--- config.mk ---
export PLATFORM = asap7
export DESIGN_NAME = control_unit
export DESIGN_NICKNAME = d
export VERILOG_FILES = /design/src/rtl/control_unit.sv
export SDC_FILE = /design/constraint.sdc
export NUM_CORES = 1
export LEC_CHECK = 0
export BUFFER_PORTS_ARGS = -buffer_cell BUFx3_ASAP7_75t_R
export CORE_UTILIZATION = 45
export CORNER = BC
export CTS_BUF_LIST = BUFx16f_ASAP7_75t_R
export DETAILED_ROUTE_END_ITERATION = 10
export PLACE_DENSITY = 0.76
export SYNTH_ARGS = -nofsm -noshare
export SYNTH_HDL_FRONTEND = slang
export SYNTH_SLANG_ARGS = --single-unit
--- constraint.sdc ---
# times in ps, capacitances in fF
create_clock -name clk -period 190 [get_ports clk]
set_input_delay 19 -clock clk [delete_from_list [all_inputs] [get_ports clk]]
set_output_delay 19 -clock clk [all_outputs]
set_load 10 [all_outputs]
--- src/rtl/control_unit.sv ---
// Microcoded control unit for an 8-bit bus computer: instruction register, step
// counter, flags and halt latch, with a combinational control word.
module control_unit #(
    parameter int STEPS = 5
) (
    input  logic       clk,
    input  logic       rst,
    input  logic [7:0] bus_in,
    input  logic       cf_in,
    input  logic       zf_in,
    output logic [3:0] ir_operand,
    output logic       HLT,
    output logic       MI,
    output logic       RI,
    output logic       RO,
    output logic       IO,
    output logic       II,
    output logic       AI,
    output logic       AO,
    output logic       EO,
    output logic       SU,
    output logic       BI,
    output logic       OI,
    output logic       CE,
    output logic       CO,
    output logic       J,
    output logic       FI,
    output logic [2:0] step,
    output logic       carry_flag,
    output logic       zero_flag
);

    localparam int B_HLT = 15, B_MI = 14, B_RI = 13, B_RO = 12, B_IO = 11, B_II = 10;
    localparam int B_AI = 9, B_AO = 8, B_EO = 7, B_SU = 6, B_BI = 5, B_OI = 4;
    localparam int B_CE = 3, B_CO = 2, B_J = 1, B_FI = 0;
    localparam logic [2:0] LAST_STEP = 3'(STEPS - 1);

    logic [7:0]  ir_q, ir_d;
    logic [2:0]  step_q, step_d;
    logic        carry_q, carry_d, zero_q, zero_d;
    logic        halted_q, halted_d;
    logic [15:0] cw;

    always_comb begin
        cw = '0;
        if (halted_q) begin
            cw[B_HLT] = 1'b1;
        end else if (step_q == 3'd0) begin
            cw[B_CO] = 1'b1;
            cw[B_MI] = 1'b1;
        end else if (step_q == 3'd1) begin
            cw[B_RO] = 1'b1;
            cw[B_II] = 1'b1;
            cw[B_CE] = 1'b1;
        end else begin
            case (ir_q[7:4])
                4'h1: case (step_q)
                    3'd2:    begin cw[B_IO] = 1'b1; cw[B_MI] = 1'b1; end
                    3'd3:    begin cw[B_RO] = 1'b1; cw[B_AI] = 1'b1; end
                    default: ;
                endcase
                4'h2, 4'h3: case (step_q)
                    3'd2:    begin cw[B_IO] = 1'b1; cw[B_MI] = 1'b1; end
                    3'd3:    begin cw[B_RO] = 1'b1; cw[B_BI] = 1'b1; end
                    3'd4: begin
                        cw[B_EO] = 1'b1;
                        cw[B_AI] = 1'b1;
                        cw[B_FI] = 1'b1;
                        cw[B_SU] = (ir_q[7:4] == 4'h3);
                    end
                    default: ;
                endcase
                4'h4: case (step_q)
                    3'd2:    begin cw[B_IO] = 1'b1; cw[B_MI] = 1'b1; end
                    3'd3:    begin cw[B_AO] = 1'b1; cw[B_RI] = 1'b1; end
                    default: ;
                endcase
                4'h5: if (step_q == 3'd2) begin cw[B_IO] = 1'b1; cw[B_AI] = 1'b1; end
                4'h6: if (step_q == 3'd2) begin cw[B_IO] = 1'b1; cw[B_J] = 1'b1; end
                // Conditional jumps still spend T2 on IO when the flag is clear
                4'h7: if (step_q == 3'd2) begin cw[B_IO] = 1'b1; cw[B_J] = carry_q; end
                4'h8: if (step_q == 3'd2) begin cw[B_IO] = 1'b1; cw[B_J] = zero_q; end
                4'hE: if (step_q == 3'd2) begin cw[B_AO] = 1'b1; cw[B_OI] = 1'b1; end
                4'hF: if (step_q == 3'd2) cw[B_HLT] = 1'b1;
                default: ;
            endcase
        end
    end

    always_comb begin
        ir_d     = cw[B_II] ? bus_in : ir_q;
        carry_d  = cw[B_FI] ? cf_in : carry_q;
        zero_d   = cw[B_FI] ? zf_in : zero_q;
        halted_d = halted_q | cw[B_HLT];
        // HLT freezes the counter on the very edge that sets the halt latch
        if (cw[B_HLT])
            step_d = step_q;
        else if (step_q >= LAST_STEP || (step_q >= 3'd2 && cw == '0))
            step_d = 3'd0;
        else
            step_d = step_q + 3'd1;
    end

    always_ff @(posedge clk) begin
        if (rst) begin
            ir_q     <= 8'h00;
            step_q   <= 3'd0;
            carry_q  <= 1'b0;
            zero_q   <= 1'b0;
            halted_q <= 1'b0;
        end else begin
            ir_q     <= ir_d;
            step_q   <= step_d;
            carry_q  <= carry_d;
            zero_q   <= zero_d;
            halted_q <= halted_d;
        end
    end

    assign {HLT, MI, RI, RO, IO, II, AI, AO, EO, SU, BI, OI, CE, CO, J, FI} = cw;
    assign ir_operand = ir_q[3:0];
    assign step       = step_q;
    assign carry_flag = carry_q;
    assign zero_flag  = zero_q;

endmodule

==> reports/qor.yml, run 1 <==
criticalPathCategory: "reg -> out"
p_leak_nw: 17.1
hp-class: "in -> reg"
num_vias: 1215
setup-tns-final_ps: -50.1
synthDominantCellAreaShare_pct: 30.7
cts_root_buf: "BUFx16f"
async_flop_share_pct: 0
drc: 0
powerDensity_mw_per_mm2: 56600
start_util_pct: 47.9
via_per_inst: 6.26
max-slew-margin-rel_pct: 81.9
rsz0062_at_grt: "yes"
synth-main-ff-cell: "DFFHQNx1"
fin_skew_ps: 1.01
detail_route.wl_per_cell_um: 1.75
layout.cells.non_filler: 194
grt_start_max_net_pins: 15
drt_first_pass_iters: 2
fp.coreArea_um2: 27.7
slew_violations: 0
drive_gt1_share_pct: 70.5
yosysTopAreaCell: "DFFHQNx1"
final_antenna_net_count: 0
cts.sinks: 14
gp_congestion: 0.522
dp_hpwl_um: 247
drt-total-wl_um: 339
clkLatencyLatePin_ps: 28
synthTopCellsByArea: "DFFHQNx1 (31%), OA211x2 (11%), AO21x1 (7.9%), AND2x2 (6.6%), BUFx2 (4.9%)"
final_nets: 169
area_growth_pct: 56.2
grtUsageTotal_pct: 7.37
grt_pass1_vias: 1132
synth_seq_cells: 14
setup-violations-final: 8
p_total_mw: 1.17
clockBufferDepth: 2
outcome: "finished, violations left"
syn-num-nets: 123
cp-end-kind: "primary output"
worst_pin_slew_ps: 58.0
finalCritPeriodShare_pct: 105
seq_area_frac_synth_pct: 30.7
worstPathArrival_ps: 180
setup_slack_ps: -9.08
timing.final.hold_violations: 0
die_h_um: 7.43
violations: "negative setup slack"
numPortBuffers: 36
cts_tree: "built"
grt_pass1_wl_um: 534
hold_slack_ps: 11.1
ir_worst_vdd_uv: 26800
htree_levels: 1
maxCapViolations: 0
nFillCells: 133
path_max_fanout: 6
io_pins: 37
placed_cells: 185
fp.dieW_um: 7.43
num_rows: 19
min_period_ps: 199
fmax_mhz: 5020
postSynthCellCount: 111
n_antenna_cell: 0
die-area_um2: 55.2
synth_area_um2: 13.3
required_ps: 171
synth_area_per_cell_um2: 0.120
start_kind: "register"
clkTransAtPathRegs_ps: 7
numCtsBuffers: 3
drt_iter0_drc: 27
yosys_warnings: 1
fin_util_pct: 74.9
grt-ovfl-total: 0
netlist_top_cells_count: "DFFHQNx1 (14), INVx1 (14), OA211x2 (13)"
yosysUniqueCellTypes: 31
through the flow:
| stage | cell area [um2] | setup WS (ps) |
|---|---|---|
| 6_report | 20.7 | -9.08 |
| 5_1_grt | 20.7 | -12.9 |
| 4_1_cts | 20.0 | -10.1 |
| 3_5_place_dp | 17.9 | -0.489 |
| 3_3_place_gp | 17.9 | 4.30 |
| 2_1_floorplan | 13.6 | -23.2 |
power by group:
group,internal (mW),total (mW),leakage (nW),switching (mW)
registers,0.182,0.214,2.49,0.0321
clock network,0.145,0.198,1.01,0.0528
logic,0.346,0.761,13.6,0.416
kinds of logic after synthesis:
logic type             synth area share, %
buffers and inverters                 14.8
XOR/XNOR                              3.62
AND/OR/NAND/NOR                       25.1
AO/OA/AOI/OAI                         25.7
flip-flops                            30.7
placed cells by master (no fill, tap or decap), types with 3 or more instances in the layout:
cell      Yosys  routed
AND2x2       10       8
OA211x2      13      13
AO21x1       12      11
AND3x1        5       5
DFFHQNx1     14       9
AND2x4        1       3
BUFx16f       0       3
BUFx6f        2      10
BUFx12f       0       3
DFFHQNx2      0       5
BUFx3         0      38
INVx1        14      11
critical path: stages (launching register included):
cell and delay [ps]:
DFFHQNx2 50, AND2x4 18, NAND2x2 6, OR5x2 37
INVx4 9, AO21x2 15, BUFx6f 16
routing by layer:
layer | wire, um | track usage [%]
M4 | 40 | 3.48
M5 | 12 | 2.66
M2 | 121 | 16.1
M7 | 0 | 0
M3 | 165 | 13.8
M6 | 0 | 0
final timing paths:
check            end  cells after the start  slack [ps]  startpoint
max               AI                      6          -9     ir_q[6]
min reg2reg  step[2]                      2          63    halted_q
min          ir_q[1]                      2          11   bus_in[1]
max reg2reg  step[0]                      7          -3     ir_q[6]
timing repair:
action,4_1_cts,5_1_grt
endpoints found under the setup margin,11,15
setup buffers,2,3
hold buffers,0,0
pin swaps,3,5
resized for setup,23,10
state kept, by name, indices dropped and copies added, names as in the netlist:
signal	count
ir_q	8
step	3
carry_flag	1
halted_q	1
zero_flag	1
area by class of cell:
type / count / area [um2] / share of cell area, %
clock buffer: 3 / 0.962 / 4.64
clock inverter: 1 / 0.0583 / 0.281
inverter: 17 / 1.01 / 4.85
multi-input combinational: 68 / 7.65 / 36.9
sequential: 14 / 4.16 / 20.0
tap: 38 / 1.11 / 5.34
timing repair buffer: 53 / 5.80 / 28.0
No activity file was read; power rests on OpenSTA's default activity.
==> run 2, diff against run 1 <==
- CORE_UTILIZATION: 45 -> 54
- PLACE_DENSITY: 0.76 -> 0.85
- clock period: 190 -> 240 ps (I/O delays scaled with it)
==> run 2 against run 1 <==
  * The flow now finishes without violations
  * First-iteration DRC count grew 52%
  * Global-route usage shrank 0.39 points
  * Die area shrank 12%
  * Flip-flop and latch count is the same
  * Setup slack gained 20 ps
  * Final area shrank 16%
  * Largest cell class unchanged
  * Highest routed layer unchanged
==> reports/qor.yml, run 2 (synthesis results as in run 1) <==
pwr-share-comb_pct: 58.8
cpPeakStageDelay_ps: 56
outcome: "complete, no violations"
rr_worst_depth: 5
die_h_um: 6.96
setup-tns-final_ps: 0
maxCapViolations: 0
hold_buffers: 0
timing.final.hold_violations: 0
fmax_mhz: 4360
ir_worst_vdd_uv: 21200
r2r_slack_ps: 32
layout_common_cells: "BUFx3 (36), DFFHQNx1 (14), INVx1 (13), OA211x2 (13), AO21x1 (12)"
drc: 0
die-area_um2: 48.4
cts_tree: "built"
crit_chain: "AND2x4 > NAND2x1 > OR5x2 > INVx4 > AND2x2 > BUFx3"
num_vias: 1101
grt_pass1_vias: 1062
final_common_cell: "BUFx3"
p_leak_nw: 12.3
dr_wl_m4_um: 29
detail_route.wl_per_cell_um: 1.57
path_max_fanout: 7
placed_cell_area_um2: 16.4
powerDensity_mw_per_mm2: 47300
grt_pass1_wl_um: 453
multi_input_comb_area_um2: 7.23
criticalPathCategory: "reg -> out"
r2r_end: "step[0]"
fin_area_um2: 17.5
max-slew-margin-rel_pct: 77.2
io_pins: 37
worstPathArrival_ps: 205
drt-total-wl_um: 274
clkTransAtPathRegs_ps: 7
switchingPower_mw: 0.361
m2Wirelength_um: 102
placed_cells: 171
required_ps: 216
htree_levels: 1
hp-class: "in -> reg"
grtUsageTotal_pct: 6.98
fp.dieW_um: 6.96
gp_congestion: 0.511
critical_path.top_delay_family: "simple AND/OR/NAND/NOR gates"
finalCritPeriodShare_pct: 95.5
cts.sinks: 14
min_path_cells: 2
pwr-share-seq_pct: 22.3
largest_register_ffs: 8
layout.cells.non_filler: 175
via_per_inst: 6.29
r2r-start: "ir_q[5]"
cp-end-kind: "primary output"
highest_layer: "M5"
nFillCells: 127
fin_skew_ps: 1.00
area_growth_pct: 31.4
start_util_pct: 55.6
grt-ovfl-total: 0
cts_resized: 0
start_kind: "register"
path_buf_inv: 2
cp_slowest_cell: "DFFHQNx1"
final_nets: 152
p_sw_share_pct: 43.7
worst_pin_slew_ps: 72.8
n_antenna_cell: 0
m3RoutedLength_um: 128
drt_first_pass_iters: 2
setup-violations-final: 0
p_int_mw: 0.464
numPortBuffers: 36
num_rows: 18
clockBufferDepth: 2
min_period_ps: 229
drt_iter0_drc: 41
final-seq-area_um2: 4.08
dp_hpwl_um: 219
fp.coreArea_um2: 23.9
rsz0062_at_grt: "no"
top_register: "ir_q"
cts_setup_buffers: 0
whs_endpoint: "ir_q[7]"
drive_gt1_share_pct: 59.0
clkLatencyLatePin_ps: 27
final_antenna_net_count: 0
pwr-share-clk_pct: 18.9
slew_violations: 0
hold_start: "bus_in[7]"
numCtsBuffers: 3
grt_start_max_net_pins: 15
cts_root_buf: "BUFx16f"
run 2: changes by cell type in the layout (fill, tap and decap cells not counted), sizes merged:
cell,delta
BUF,-17
run 2: final cells by class:
class / instances / area share (%)
timing repair buffer: 36 / 18.0
clock inverter: 1 / 0.334
clock buffer: 3 / 5.51
sequential: 14 / 23.4
inverter: 17 / 5.26
tap: 36 / 6.02
multi-input combinational: 68 / 41.4
run 2: power groups by stage:
stage	registers [mW]	logic (mW)	clock network, mW
5_1_grt	0.186	0.501	0.159
3_3_place_gp	0.185	0.482	0
4_1_cts	0.184	0.487	0.156
3_5_place_dp	0.185	0.486	0
6_report	0.184	0.486	0.156
2_1_floorplan	0.167	0.440	0
run 2: how the worst max path moves through the flow:
stage	depth (start not counted)	to	slack, ps	start
global placement	5	step[0]	33	ir_q[5]
detailed placement	5	step[0]	30	ir_q[5]
finish	6	SU	11	ir_q[6]
floorplan	5	step[0]	1	step[1]
global route	6	SU	5	ir_q[6]
CTS	6	SU	11	ir_q[6]
run 2: stage by stage:
stage	util, %	setup WS (ps)	hold WS [ps]	total power [mW]
finish	73.1	10.8	16.6	0.826
global route	73.1	5.17	15.9	0.846
floorplan	-	1.06	35.1	0.607
detailed placement	68.8	30.0	45.6	0.671
CTS	73.1	11.0	16.8	0.827
global placement	68.8	32.8	45.6	0.667
run 2: layer usage:
| layer | global-route usage (%) | vias up |
|---|---|---|
| M1 | - | 438 |
| M2 | 15.1 | 557 |
| M3 | 13.8 | 87 |
| M4 | 2.64 | 19 |
| M5 | 2.61 | 0 |
| M6 | 0 | 0 |
| M7 | 0 | - |
